**src/rtl/l1_ctrl_pkg.sv**
```systemverilog
// l1_ctrl_pkg: FSM state encoding and line geometry shared by the L1 cache and its refill controller
package l1_ctrl_pkg;
  localparam int L1_LINE_SIZE = 128;
  localparam int L1_LINE_WID = $clog2(L1_LINE_SIZE);
  typedef enum logic [2:0] {IDLE, LINE, RD, WR, DONE, ERR} state_t;
endpackage

```
**src/rtl/l1_refill_ctrl_if.sv**
```systemverilog
// l1_refill_ctrl_if: L1 request/refill port plus byte-wide system bus; master = controller view
interface l1_refill_ctrl_if #(
  parameter int ADDR_WIDTH = 24,
  parameter int LINE_WID = 7
);
  logic read_line_req, read_req, write_through_req;
  logic [ADDR_WIDTH-1:0] pa;
  logic [7:0] wt_data, line_data;
  logic [LINE_WID:0] addr_count;
  logic line_write, cache_entry_refill, trans_rdy, bus_error;
  logic bus_req, bus_we;
  logic [ADDR_WIDTH-1:0] bus_addr;
  logic [7:0] bus_wdata, bus_rdata;
  logic bus_ack, bus_err;
  modport master (
    input read_line_req, read_req, write_through_req, pa, wt_data, bus_rdata, bus_ack, bus_err,
    output line_data, addr_count, line_write, cache_entry_refill, trans_rdy, bus_error,
    output bus_req, bus_we, bus_addr, bus_wdata
  );
  modport slave (
    output read_line_req, read_req, write_through_req, pa, wt_data, bus_rdata, bus_ack, bus_err,
    input line_data, addr_count, line_write, cache_entry_refill, trans_rdy, bus_error,
    input bus_req, bus_we, bus_addr, bus_wdata
  );
endinterface

```
**src/rtl/l1rc_bus_wdt.sv**
```systemverilog
// l1rc_bus_wdt: counts unanswered bus_req cycles and flags a timeout at TIMEOUT
module l1rc_bus_wdt #(
  parameter int TIMEOUT = 255
) (
  input  logic clk,
  input  logic rst,
  input  logic bus_req,
  input  logic bus_ack,
  input  logic bus_err,
  output logic timeout
);
  localparam int CW = $clog2(TIMEOUT + 1);
  logic [CW-1:0] cnt;
  always_ff @(posedge clk)
    cnt <= (rst || !bus_req || bus_ack || bus_err) ? '0 : cnt + 1'b1;
  assign timeout = bus_req && cnt == CW'(TIMEOUT);
endmodule

```
**src/rtl/l1_refill_ctrl.sv**
```systemverilog
// l1_refill_ctrl: sequences L1 line refills, uncached reads and write-throughs onto a byte bus; `L1RC_WDT_EN adds a bus watchdog
module l1_refill_ctrl
  import l1_ctrl_pkg::*;
#(
  parameter int ADDR_WIDTH = 24,
  parameter int LINE_SIZE = L1_LINE_SIZE,
  parameter int LINE_WID = $clog2(LINE_SIZE)
`ifdef L1RC_WDT_EN
  , parameter int TIMEOUT = 255
`endif
) (
  input logic clk,
  input logic rst,
  l1_refill_ctrl_if.master b
);
  state_t state;
  logic [LINE_WID-1:0] cnt;
  logic timeout, ok, fail;
`ifdef L1RC_WDT_EN
  l1rc_bus_wdt #(.TIMEOUT(TIMEOUT)) u_wdt (
    .clk(clk), .rst(rst), .bus_req(b.bus_req), .bus_ack(b.bus_ack), .bus_err(b.bus_err), .timeout(timeout)
  );
`else
  assign timeout = 1'b0;
`endif
  // ack/err only count while a beat is actually requested; err wins
  assign fail = b.bus_req && (b.bus_err || timeout);
  assign ok = b.bus_req && b.bus_ack;
  always_ff @(posedge clk) begin
    if (rst) begin
      state <= IDLE;
      cnt <= '0;
      b.line_write <= 1'b0;
      b.cache_entry_refill <= 1'b0;
      b.trans_rdy <= 1'b0;
      b.bus_error <= 1'b0;
      b.bus_req <= 1'b0;
      b.bus_we <= 1'b0;
      b.addr_count <= '0;
      b.line_data <= '0;
      b.bus_addr <= '0;
      b.bus_wdata <= '0;
    end else begin
      b.line_write <= 1'b0;
      b.cache_entry_refill <= 1'b0;
      b.trans_rdy <= 1'b0;
      b.bus_error <= 1'b0;
      case (state)
        IDLE: begin
          if (b.read_line_req) begin
            state <= LINE;
            cnt <= '0;
            b.bus_req <= 1'b1;
            b.bus_we <= 1'b0;
            b.bus_addr <= {b.pa[ADDR_WIDTH-1:LINE_WID], {LINE_WID{1'b0}}};
          end else if (b.write_through_req) begin
            state <= WR;
            b.bus_req <= 1'b1;
            b.bus_we <= 1'b1;
            b.bus_addr <= b.pa;
            b.bus_wdata <= b.wt_data;
          end else if (b.read_req) begin
            state <= RD;
            b.bus_req <= 1'b1;
            b.bus_we <= 1'b0;
            b.bus_addr <= b.pa;
          end
        end
        LINE, RD, WR: begin
          if (fail) begin
            b.bus_req <= 1'b0;
            b.bus_we <= 1'b0;
            b.bus_error <= 1'b1;
            state <= ERR;
          end else if (ok) begin
            b.bus_req <= 1'b0;
            b.bus_we <= 1'b0;
            if (state == LINE) begin
              b.line_write <= 1'b1;
              b.line_data <= b.bus_rdata;
              b.addr_count <= {1'b0, cnt};
              b.bus_addr <= b.bus_addr + 1'b1;
              cnt <= cnt + 1'b1;
              if (cnt == LINE_WID'(LINE_SIZE - 1)) begin
                b.cache_entry_refill <= 1'b1;
                state <= DONE;
              end
            end else begin
              if (state == RD) b.line_data <= b.bus_rdata;
              state <= DONE;
            end
          end else if (!b.bus_req) b.bus_req <= 1'b1;
        end
        DONE: begin
          b.trans_rdy <= 1'b1;
          state <= IDLE;
        end
        default: state <= IDLE;
      endcase
    end
  end
endmodule

```
**src/flat_wrapper.sv**
```systemverilog
// flat-port wrapper written by rule: the top's interface ports become plain ports
module l1_refill_ctrl_flat import l1_ctrl_pkg::*;
#(
  parameter int ADDR_WIDTH = 24,
  parameter int LINE_SIZE = L1_LINE_SIZE,
  parameter int LINE_WID = $clog2(LINE_SIZE)

)
  (clk, rst, b_read_line_req, b_read_req, b_write_through_req, b_pa, b_wt_data, b_bus_rdata, b_bus_ack, b_bus_err, b_line_data, b_addr_count, b_line_write, b_cache_entry_refill, b_trans_rdy, b_bus_error, b_bus_req, b_bus_we, b_bus_addr, b_bus_wdata);
  l1_refill_ctrl_if #(.ADDR_WIDTH(ADDR_WIDTH), .LINE_WID(LINE_WID)) b_i ();
  input logic clk;
  input logic rst;
  input wire logic [$bits(b_i.read_line_req)-1:0] b_read_line_req;
  input wire logic [$bits(b_i.read_req)-1:0] b_read_req;
  input wire logic [$bits(b_i.write_through_req)-1:0] b_write_through_req;
  input wire logic [$bits(b_i.pa)-1:0] b_pa;
  input wire logic [$bits(b_i.wt_data)-1:0] b_wt_data;
  input wire logic [$bits(b_i.bus_rdata)-1:0] b_bus_rdata;
  input wire logic [$bits(b_i.bus_ack)-1:0] b_bus_ack;
  input wire logic [$bits(b_i.bus_err)-1:0] b_bus_err;
  output wire logic [$bits(b_i.line_data)-1:0] b_line_data;
  output wire logic [$bits(b_i.addr_count)-1:0] b_addr_count;
  output wire logic [$bits(b_i.line_write)-1:0] b_line_write;
  output wire logic [$bits(b_i.cache_entry_refill)-1:0] b_cache_entry_refill;
  output wire logic [$bits(b_i.trans_rdy)-1:0] b_trans_rdy;
  output wire logic [$bits(b_i.bus_error)-1:0] b_bus_error;
  output wire logic [$bits(b_i.bus_req)-1:0] b_bus_req;
  output wire logic [$bits(b_i.bus_we)-1:0] b_bus_we;
  output wire logic [$bits(b_i.bus_addr)-1:0] b_bus_addr;
  output wire logic [$bits(b_i.bus_wdata)-1:0] b_bus_wdata;
  assign b_i.read_line_req = b_read_line_req;
  assign b_i.read_req = b_read_req;
  assign b_i.write_through_req = b_write_through_req;
  assign b_i.pa = b_pa;
  assign b_i.wt_data = b_wt_data;
  assign b_i.bus_rdata = b_bus_rdata;
  assign b_i.bus_ack = b_bus_ack;
  assign b_i.bus_err = b_bus_err;
  assign b_line_data = b_i.line_data;
  assign b_addr_count = b_i.addr_count;
  assign b_line_write = b_i.line_write;
  assign b_cache_entry_refill = b_i.cache_entry_refill;
  assign b_trans_rdy = b_i.trans_rdy;
  assign b_bus_error = b_i.bus_error;
  assign b_bus_req = b_i.bus_req;
  assign b_bus_we = b_i.bus_we;
  assign b_bus_addr = b_i.bus_addr;
  assign b_bus_wdata = b_i.bus_wdata;
  l1_refill_ctrl #(.ADDR_WIDTH(ADDR_WIDTH), .LINE_SIZE(LINE_SIZE), .LINE_WID(LINE_WID)) u_core (.clk(clk), .rst(rst), .b(b_i));
endmodule
```
**config.mk**
```make
export PLATFORM = ihp-sg13g2
export DESIGN_NAME = l1_refill_ctrl_flat
export DESIGN_NICKNAME = d
export VERILOG_FILES = /design/src/rtl/l1_ctrl_pkg.sv /design/src/rtl/l1_refill_ctrl_if.sv /design/src/rtl/l1rc_bus_wdt.sv /design/src/rtl/l1_refill_ctrl.sv /design/src/flat_wrapper.sv
export SDC_FILE = /design/constraint.sdc
export NUM_CORES = 1
export LEC_CHECK = 0
export BUFFER_PORTS_ARGS = -buffer_cell sg13g2_buf_2
export CAP_MARGIN = 20
export CORE_AREA = 18 18 115 156
export CTS_CLUSTER_DIAMETER = 40
export CTS_CLUSTER_SIZE = 8
export DETAILED_ROUTE_END_ITERATION = 7
export DIE_AREA = 0 0 133 174
export HOLD_SLACK_MARGIN = 0.08
export PLACE_DENSITY_LB_ADDON = 0.2
export SYNTH_ARGS = -nofsm -noshare
export SYNTH_HDL_FRONTEND = slang
export SYNTH_SLANG_ARGS = --single-unit
```
**constraint.sdc**
```tcl
create_clock -name clk -period 1.25 [get_ports clk]
set_clock_uncertainty 0.1 [all_clocks]
set_input_delay 0.125 -clock clk [delete_from_list [all_inputs] [get_ports clk]]
set_output_delay 0.125 -clock clk [all_outputs]
set_load 0.005 [all_outputs]
```
Word-level counts from Yosys, hierarchy flattened
Cells that the tools add are included.
{"block": "word_totals", "inputBits": 47, "ff_bits": 63}
{"block": "op_classes", "n_bitwise": 5, "n_reduce_logical": 17, "add_sub_neg": 2, "eq_ne": 12, "n_mux": 38}
{"operator": "$mux W24", "count": 6}
{"operator": "$pmux W24 S2", "count": 1}
{"operator": "$mux W7", "count": 4}
{"operator": "$add A24 B1 Y24 const B", "count": 1}
{"operator": "$mux W3", "count": 7}
{"operator": "$mux W8", "count": 2}
{"operator": "$mux W1", "count": 14}
{"operator": "$pmux W7 S2", "count": 1}
{"operator": "$reduce_and A5 Y1", "count": 2}
{"operator": "$reduce_and A3 Y1", "count": 3}
{"operator": "$reduce_and A4 Y1", "count": 2}
{"operator": "$add A7 B1 Y7 const B", "count": 1}
{"operator": "$eq A7 B7 Y1 const B", "count": 1}
{"operator": "$eq A3 B2 Y1 const B", "count": 2}
{"operator": "$pmux W3 S2", "count": 1}
{"operator": "$not A1 Y1", "count": 5}
{"operator": "$reduce_or A5 Y1", "count": 1}
{"operator": "$ne A2 B1 Y1 const B", "count": 2}
{"operator": "$ne A2 B2 Y1 const B", "count": 2}
{"operator": "$ne A4 B3 Y1 const B", "count": 1}
{"operator": "$ne A4 B4 Y1 const B", "count": 1}
{"operator": "$pmux W1 S2", "count": 2}
{"operator": "$reduce_bool A2 Y1", "count": 2}
{"operator": "$reduce_or A4 Y1", "count": 1}
{"operator": "other kinds (8)", "count": 9}

Longest topological paths before layout
Gate-level depths: netlist (run 1).
{"block": "logic_depth", "word_depth": 6, "mapped_depth": 9}

Worst setup path before layout (run 1)
No wires, ideal clock.
{"block": "synth_path", "path_kind": "register to register", "startpoint": "register, netlist name u_core.b.bus_addr[8]", "endpoint": "register, netlist name u_core.b.bus_addr[18]", "n_path_buf": 0, "setup_slack_ns": -0.133, "setup_ns": 0.118, "arrival_ns": 1.165, "stages_incl_launch_ff": 6, "period_less_slack_ns": 1.383, "required_time_ns": 1.032, "path_cell_list": "dfrbpq_1 -> nand4_1 -> nor4_2 -> nand4_1 -> or4_1 -> and4_1"}
{"block": "synth_via", "elab_chain_len": 5}
{"item": "$add A24 B1 Y24", "line": "l1_refill_ctrl.sv:82", "rtl": "b.bus_addr <= b.bus_addr + 1'b1;"}
{"item": "$mux W24", "line": "l1_refill_ctrl.sv:78", "rtl": "if (state == LINE) begin"}
{"item": "$mux W24", "line": "l1_refill_ctrl.sv:75", "rtl": "end else if (ok) begin"}
{"item": "$mux W24", "line": "l1_refill_ctrl.sv:70", "rtl": "if (fail) begin"}
{"item": "$pmux W24 S2", "line": "l1_refill_ctrl.sv:48", "rtl": "case (state)"}
Every way passes these cells. The select of a mux whose other input is x is not followed.
A chain may end at the register's enable or synchronous reset.

Worst setup path in the final report (run 1)
{"block": "layout_path", "startpoint": "register, netlist name u_core.b.bus_addr[6]", "endpoint": "register, netlist name u_core.b.bus_addr[20]"}
{"block": "layout_via", "elab_chain_len": 5}
{"item": "$add A24 B1 Y24", "line": "l1_refill_ctrl.sv:82"}
{"item": "$mux W24", "line": "l1_refill_ctrl.sv:78"}
{"item": "$mux W24", "line": "l1_refill_ctrl.sv:75"}
{"item": "$mux W24", "line": "l1_refill_ctrl.sv:70"}
{"item": "$pmux W24 S2", "line": "l1_refill_ctrl.sv:48"}
Every way passes these cells. The select of a mux whose other input is x is not followed.

==> qor.yml, run 1 <==
die:
  dieArea_mm2: 0.02314
  top_level_ports: 101
  taps: 0
  num_rows: 36
  die_h_um: 174
  start_util_pct: 47.64
  die_x_um: 133
  coreArea_mm2: 0.01313
sta:
  finalSetupTns_ns: -0.6092
  layout_setup_ws_ns: -0.09541
  drv_fanout: 1
  final_hold_viol_count: 0
  max_freq_ghz: 0.7433
  min_period_ns: 1.345
  timing.final.crit_share_pct: 107.6
  slew-limit-headroom_pct: 90.73
  drv_slew: 0
  setup_violations: 17
  rsz0062_at_grt: "yes"
  tightest_slew_ns: 0.2323
worst_setup_path:
  crit_buf_inv: 1
  path_common_cell: "nand4_1"
  path_class: "reg -> reg"
  end_kind: "register"
  rrSetupSlack_ns: -0.1
  cp_top_family: "simple AND/OR/NAND/NOR gates"
  crit_fanout: 5
  cp.required_ns: 1.36
  crit_chain: "nand4_1 > nor4_2 > and3_2 > buf_1 > nand3_1 > nand4_1"
  arrival_ns: 1.45
  cp_slowest_stage_delay_ns: 0.25
  slowest_stage: "and3_2"
  cp-start-kind: "register"
cts:
  cts_buffers: 17
  clock-sinks: 63
  worstSkewPairLatency_ns: 0.34
  cts_tree: "done"
  clockBufferDepth: 2
  clockRootBuffer: "buf_4"
  path_clk_slew_ns: 0.03
  cts-htree-levels: 4
cells_and_area:
  layout.area.seq_mm2: 0.003115
  diodes: 0
  final_cell_mix: "buf_2 (126), buf_1 (97), tiehi (63), nand2_1 (50), dfrbpq_1 (47)"
  multi_input_area_mm2: 0.003182
  layout_commonest_cell: "buf_2"
  fill_cells: 558
  nets: 776
  layout-drive-gt1-share_pct: 31.85
  syn_to_final_growth_pct: 61.91
yosys:
  syn_area_mm2: 0.006254
  synth_top_area_share_pct: 49.35
  synth_cell_types: 31
  ys_seq_area_share_pct: 49.35
  avgSynthCellArea_um2: 15.48
  ys_warn_count: 1
  synth_area_leader_cell: "dfrbpq_1"
  ys_seq_elements: 63
  syn_inst: 404
  synthTopCellsByArea: "dfrbpq_1 (49%), a21oi_1 (8.7%), nand2_1 (6.8%)"
placement:
  port_buffers: 99
  place_congestion: 0.5126
  dp.final_hpwl_um: 12620
run:
  cap_violations: 0
grt:
  grt_first_pass_wirelength_um: 26140
  grt_max_degree: 17
  antenna_found_initial: 0
  grt_pass1_vias: 3887
  grt_remaining_overflow: 0
  grt_usage_pct: 10.17
hold_path:
  min_path_type: "in -> reg"
detailed_routing:
  viasPerCell: 5.637
  dr.pass1.iters: 5
  dr_wl_metal3_um: 6082
  drtIter0Drc: 407
  metal4WireLength_um: 1351
  drt-metal2-wl_um: 9971
  routedWlPerCell_um: 23.50
  route.vias.total: 4177
  drt_wl_total_um: 17410
  ant_nets: 0
  drc: 0
pwr:
  peakVddDrop_mv: 10.11
  p_total_mw: 8.059
  p_leak_nw: 266.0
  power.density_mw_per_mm2: 795.8
status:
  violations: "max-fanout violations, negative setup slack"
  status: "finished, violations left"
[where the power goes]
part / internal, mW / switching (mW) / total [mW]
Combinational: 1.34 / 1.51 / 2.85
Clock: 1.08 / 0.596 / 1.68
Sequential: 3.31 / 0.223 / 3.53
Total: 5.73 / 2.33 / 8.06
[stage by stage]
step	std cells	utilization [%]	instance area, um2	setup slack, ns	hold WS [ns]
floorplan	466	-	6780	-0.04409	0.1308
global placement	647	63.09	8283	-0.06791	0.1868
detailed placement	647	63.09	8283	-0.1216	0.1907
CTS	729	73.22	9613	-0.03878	0.1267
global route	741	77.13	10130	-0.2150	0.09412
finish	741	77.13	10130	-0.09541	0.1236
[metal layers]
metal,up-vias,part of all wire [%],GRT usage (%)
Metal2,1880,57,29.70
Metal3,206,35,12.29
Metal1,2089,-,-
Metal5,-,0.034,0
Metal4,2,7.8,0.9231
[registers in the layout, indices dropped and copies added (netlist names), 3 cells and up]
signal / count
u_core.b.addr_count: 7
u_core.b.bus_wdata: 8
u_core.b.line_data: 8
u_core.b.bus_addr: 24
u_core.cnt: 7
u_core.state: 3
[cells by family (layout without fill, tap and decap cells)]
group	Yosys count	in the layout	synth area share (%)
other cells	2	64	0.2321
flops	63	63	49.35
xor+xnor	1	1	0.2321
mux	4	4	1.160
simple gates	192	192	28.32
buf+inv	38	313	4.555
compound gates	104	104	16.16
[cells in the mapped netlist]
cell type	count
nand4_1	14
nor3_1	26
buf_4	3
or3_2	1
buf_2	5
o21ai_1	26
or2_1	8
and4_1	4
dfrbpq_1	63
a21oi_1	60
nand3_1	6
nand3b_1	3
nand2_1	59
nor2_1	16
nand2b_1	18
and2_1	12
a21o_1	3
inv_1	12
xnor2_1	1
tiehi	1
and3_1	6
nor4_2	3
nor2b_1	4
mux2_1	4
nor4_1	7
or4_2	1
buf_1	18
tielo	1
or4_1	4
a221oi_1	8
a22oi_1	7
[final cells by class]
class                   instances  share of cell area (%)
multi-input cells             301                   31.43
inverters                      12                  0.6450
tie cells                      64                   4.587
flip-flops and latches         63                   30.76
clock inverters                 1                 0.05375
clock buffers                  30                   4.802
repair buffers                270                   27.72
[repair_timing]
action	4_1_cts	5_1_grt
endpoints found under the hold margin	45	0
hold buffers	44	0
setup buffers	7	16
pin swaps	9	51
setup endpoints to repair	23	56
cloned	0	0
resized for setup	14	81
[path summary, 6_finish.rpt]
kind	start	endpoint	cells past startpoint
max reg2reg	u_core.b.bus_addr[6]	u_core.b.bus_addr[20]	6
min	b_read_req	u_core.b.bus_req	6
min reg2reg	u_core.b.bus_wdata[5]	u_core.b.bus_wdata[5]	2
max	u_core.b.bus_addr[6]	u_core.b.bus_addr[20]	6
[tightest hold or removal path: stages]
cell and delay [ns]:
buf_2 0.05, nor3_1 0.04, buf_1 0.08, a21oi_1 0.08, nor2_1 0.04, nor2_1 0.08
Power figures use the tool's default switching activity.
==> run 2, diff against run 1 <==
REMOVE_ABC_BUFFERS = 1   (was unset)
==> qor.yml, run 2 (same netlist as run 1, synthesis figures left out) <==
sta:
  timing.final.crit_share_pct: 107.6
  drv_fanout: 1
  fin_hold_ws_ns: 0.09561
  final_hold_viol_count: 0
  setup_violations: 16
  slew-limit-headroom_pct: 91.80
  max_freq_ghz: 0.7438
  tightest_slew_ns: 0.2056
  min_period_ns: 1.345
  rsz0062_at_grt: "yes"
  layout_setup_ws_ns: -0.09451
  drv_slew: 0
  finalSetupTns_ns: -0.5534
hold_path:
  min_path_type: "in -> reg"
  hold_depth: 6
die:
  taps: 0
  die_x_um: 133
  top_level_ports: 101
  die_h_um: 174
  num_rows: 36
  coreArea_mm2: 0.01313
  dieArea_mm2: 0.02314
  start_util_pct: 47.64
grt:
  grt_max_degree: 17
  antenna_found_initial: 0
  grt_first_pass_wirelength_um: 25450
  grt_pass1_vias: 3855
  grt_remaining_overflow: 0
  grt_usage_pct: 9.898
cts:
  cts-htree-levels: 4
  clockRootBuffer: "buf_4"
  clockBufferDepth: 2
  path_clk_slew_ns: 0.03
  worstSkewPairLatency_ns: 0.33
  cts_buffers: 17
  cts_tree: "done"
  clock-sinks: 63
placement:
  dp.final_hpwl_um: 12430
  dp.cells: 627
  place_congestion: 0.5109
  port_buffers: 99
  place_area_mm2: 0.008145
  pre_cts_slack_ns: -0.06852
detailed_routing:
  routedWlPerCell_um: 23.94
  route.vias.total: 3993
  drt_wl_total_um: 17090
  dr_wl_metal3_um: 6104
  drt-metal2-wl_um: 10040
  viasPerCell: 5.592
  drc: 0
  dr.pass1.iters: 4
  drtIter0Drc: 301
  ant_nets: 0
  highest_layer: "Metal4"
  metal4WireLength_um: 953
cells_and_area:
  diodes: 0
  syn_to_final_growth_pct: 57.21
  layout-drive-gt1-share_pct: 29.69
  layout_commonest_cell: "buf_2"
  utilization_pct: 74.89
  largestRegisters: "u_core.b.bus_addr x24, u_core.b.bus_wdata x8, u_core.b.line_data x8"
  largest_register: "u_core.b.bus_addr"
  design_area_mm2: 0.009832
  nets: 762
  final_cell_mix: "buf_2 (122), buf_1 (74), tiehi (63), nand2_1 (55), dfrbpq_1 (51)"
  fin_cells: 714
  largest_register_ffs: 24
worst_setup_path:
  crit_chain: "nand4_1 > buf_2 > nor4_2 > nand4_1 > or4_1 > and4_1"
  path_common_cell: "nand4_1"
  cp_slowest_stage_delay_ns: 0.22
  end_kind: "register"
  slowest_stage: "nand4_1"
  crit_fanout: 3
  crit_buf_inv: 1
  path_class: "reg -> reg"
  reg2reg_depth: 6
  cp_top_family: "simple AND/OR/NAND/NOR gates"
  crit_cells: 6
  arrival_ns: 1.46
  cp.required_ns: 1.37
  cp-start-kind: "register"
run:
  cap_violations: 0
pwr:
  p_leak_nw: 277.3
  peakVddDrop_mv: 15.46
  p_total_mw: 7.947
  power.density_mw_per_mm2: 808.3
status:
  violations: "max-fanout violations, negative setup slack"
  status: "finished, violations left"
## run 2: cell types whose count changed in the layout (fill, tap and decap cells not counted), moves of 3 or more
cell      previous run  this run
buf_2              126       122
buf_1               97        74
nand2_1             50        55
a21oi_1             40        50
a21oi_2             20        10
dfrbpq_1            47        51
nor3_1              13        16
nor3_2              13        10
nand2_2              9         4
buf_8               24        27
dfrbpq_2            16        12
## run 2: worst register-to-register path: cells and delay by family, from the launching register on
family        cells  stage delay (ns)
simple gates      5             0.83
flops             1             0.18
buf+inv           1             0.12
## run 2: repair_timing
item / 4_1_cts / 5_1_grt
hold buffers: 44 / 0
resized for setup: 15 / 67
pin swaps: 14 / 48
endpoints found under the setup margin: 19 / 43
setup buffers: 5 / 20
hold endpoints to repair: 60 / 0
## run 2: per-layer routing
layer   track usage (%)  vias up
Metal5                0        -
Metal4           0.3813        0
Metal2            28.76     1782
Metal1                -     2049
Metal3            12.48      162
## run 2: layout make-up
| type | instances | area [um2] |
|---|---|---|
| clock inverters | 1 | 5.443 |
| multi-input cells | 301 | 3103 |
| flip-flops and latches | 63 | 3108 |
| inverters | 12 | 65.32 |
| repair buffers | 256 | 2694 |
| clock buffers | 17 | 391.9 |
| fillers | 605 | 3297 |
| tie cells | 64 | 464.5 |
## run 2: path summary, 6_finish.rpt
check,from,end,slack [ns]
worst max-delay path,u_core.b.bus_addr[10],u_core.b.bus_addr[18],-0.09
worst min-delay path,b_read_req,u_core.b.bus_req,0.1
worst max register to register,u_core.b.bus_addr[10],u_core.b.bus_addr[18],-0.09
worst min register to register,u_core.b.addr_count[6],u_core.b.addr_count[6],0.19
## run 2: power by group
part,internal [mW],switching [mW]
Sequential,3.30,0.208
Combinational,1.43,1.49
Clock,0.965,0.559
Total,5.69,2.26
==> run 3, diff against run 2 <==
ABC_AREA = 1   (was unset)
CELL_PAD_IN_SITES_DETAIL_PLACEMENT = 1   (was unset)
CELL_PAD_IN_SITES_GLOBAL_PLACEMENT = 1   (was unset)
CORE_AREA = 18 18 126 172   (was 18 18 115 156)
DIE_AREA = 0 0 144 190   (was 0 0 133 174)
==> qor.yml, run 3 <==
status:
  status: "finished, violations left"
  violations: "max-fanout violations, negative setup slack"
cells_and_area:
  layout-drive-gt1-share_pct: 29.76
  diodes: 0
  layout_commonest_cell: "buf_2"
  final_cell_mix: "buf_2 (124), buf_1 (92), tiehi (63), dfrbpq_1 (59), o21ai_1 (54)"
  largest_register_ffs: 24
  utilization_pct: 63.27
  design_area_mm2: 0.01029
  largest_register: "u_core.b.bus_addr"
  nets: 784
  largestRegisters: "u_core.b.bus_addr x24, u_core.b.bus_wdata x8, u_core.b.line_data x8"
  syn_to_final_growth_pct: 74.65
sta:
  setup_violations: 44
  tightest_slew_ns: 0.2358
  final_hold_viol_count: 0
  timing.final.crit_share_pct: 142.1
  slew-limit-headroom_pct: 90.59
  rsz0062_at_grt: "yes"
  finalSetupTns_ns: -7.864
  layout_setup_ws_ns: -0.5259
  min_period_ns: 1.776
  drv_slew: 0
  drv_fanout: 1
  max_freq_ghz: 0.5631
die:
  num_rows: 40
  taps: 0
  coreArea_mm2: 0.01626
  dieArea_mm2: 0.02736
  start_util_pct: 36.23
  top_level_ports: 101
  die_x_um: 144
  die_h_um: 190
yosys:
  synth_area_leader_cell: "dfrbpq_1"
  ys_dominant_reg_cell: "dfrbpq_1"
  avgSynthCellArea_um2: 15.02
  syn_inst: 392
  synth_cell_types: 26
  ys_top_cells_by_count: "a21oi_1 (63), dfrbpq_1 (63), inv_1 (54), o21ai_1 (54), nand2_1 (41)"
  ys_seq_area_share_pct: 52.41
  ys_warn_count: 1
  synthTopCellsByArea: "dfrbpq_1 (52%), a21oi_1 (9.7%), o21ai_1 (8.3%)"
  ys_seq_elements: 63
  synth_top_area_share_pct: 52.41
  syn_area_mm2: 0.005890
cts:
  clock-sinks: 63
  clockBufferDepth: 2
  clockRootBuffer: "buf_8"
  cts_tree: "done"
  path_clk_slew_ns: 0.03
  cts_buffers: 17
  worstSkewPairLatency_ns: 0.29
  cts-htree-levels: 4
pwr:
  power.density_mw_per_mm2: 1058
  peakVddDrop_mv: 31.64
  p_leak_nw: 383.2
  p_total_mw: 10.88
detailed_routing:
  dr.pass1.iters: 4
  route.vias.total: 3885
  drt_wl_total_um: 18450
  viasPerCell: 5.279
  drc: 0
  drtIter0Drc: 225
  routedWlPerCell_um: 25.07
  ant_nets: 0
grt:
  grt_pass1_vias: 3988
  grt_usage_pct: 8.670
  grt_remaining_overflow: 0
  grt_first_pass_wirelength_um: 26810
  antenna_found_initial: 0
  grt_max_degree: 17
worst_setup_path:
  arrival_ns: 1.85
  cp.required_ns: 1.32
  end_kind: "register"
  cp-start-kind: "register"
  path_class: "reg -> reg"
  crit_fanout: 8
placement:
  port_buffers: 99
  place_area_mm2: 0.007996
  dp.final_hpwl_um: 12090
  pre_cts_slack_ns: -0.4537
  place_congestion: 0.5278
hold_path:
  min_path_type: "in -> reg"
run:
  cap_violations: 0
run 3: changes by cell type after synthesis, moves of 10 or more:
cell and change:
nand2_1 -18, inv_1 +42, nor3_1 -17, nand4_1 -10, and2_1 -12, o21ai_1 +28, nand2b_1 -13
run 3: report_power, final:
group / internal (mW) / switching (mW) / total, mW
Combinational: 2.29 / 2.14 / 4.42
Clock: 1.91 / 0.734 / 2.65
Sequential: 3.57 / 0.251 / 3.82
run 3: kinds of logic after synthesis:
logic type	share of synthesized area (%)
buf+inv	7.487
flops	52.41
compound gates	23.13
simple gates	15.00
other cells	0.2465
xor+xnor	1.725
run 3: final timing paths:
kind         depth (start not counted)               endpoint             startpoint  slack [ns]
min reg2reg                          2  u_core.b.line_data[6]  u_core.b.line_data[6]        0.18
max reg2reg                         12  u_core.b.bus_addr[19]   u_core.b.bus_addr[2]       -0.53
max                                 12  u_core.b.bus_addr[19]   u_core.b.bus_addr[2]       -0.53
min                                  6    u_core.b.line_write              b_bus_err        0.17
run 3: final cells by class:
cell class | count | area (um2)
Fill cell | 1079 | 5971
Timing Repair Buffer | 284 | 3106
Sequential cell | 63 | 3094
Multi-Input combinational cell | 253 | 2529
Clock buffer | 17 | 749.3
Tie cell | 64 | 464.5
Inverter | 54 | 337.5
Clock inverter | 1 | 5.443
run 3: timing repair:
item	4_1_cts	5_1_grt
endpoints found under the setup margin	47	56
hold buffers	44	0
hold endpoints to repair	45	0
gates resized for setup	45	53
pin swaps	16	33
setup buffers	23	27
run 3: through the flow:
step | hold WS (ns) | std cells
finish | 0.1709 | 736
detailed placement | 0.1784 | 636
CTS | 0.09166 | 717
floorplan | 0.07490 | 434
global placement | 0.1740 | 636
global route | 0.1724 | 736
run 3: layer usage:
metal | track usage (%) | routed length, um | part of all wire [%] | vias up
Metal2 | 24.80 | 11100 | 60 | 1788
Metal4 | 0 | 600 | 3.3 | 0
Metal3 | 11.67 | 6753 | 37 | 86
Metal5 | 0 | 0 | 0 | -
Metal1 | - | - | - | 2011
run 3: worst max-delay path, stage by stage, from the launching register on:
cell and delay, ns:
dfrbpq_1 0.21, nand3_1 0.16, nor3_2 0.13, nand4_1 0.17, nor3_2 0.12, nand4_1 0.11
buf_2 0.11, nor3_2 0.10, buf_8 0.11, buf_1 0.08, xnor2_1 0.09, a21o_1 0.13
a21oi_2 0.05
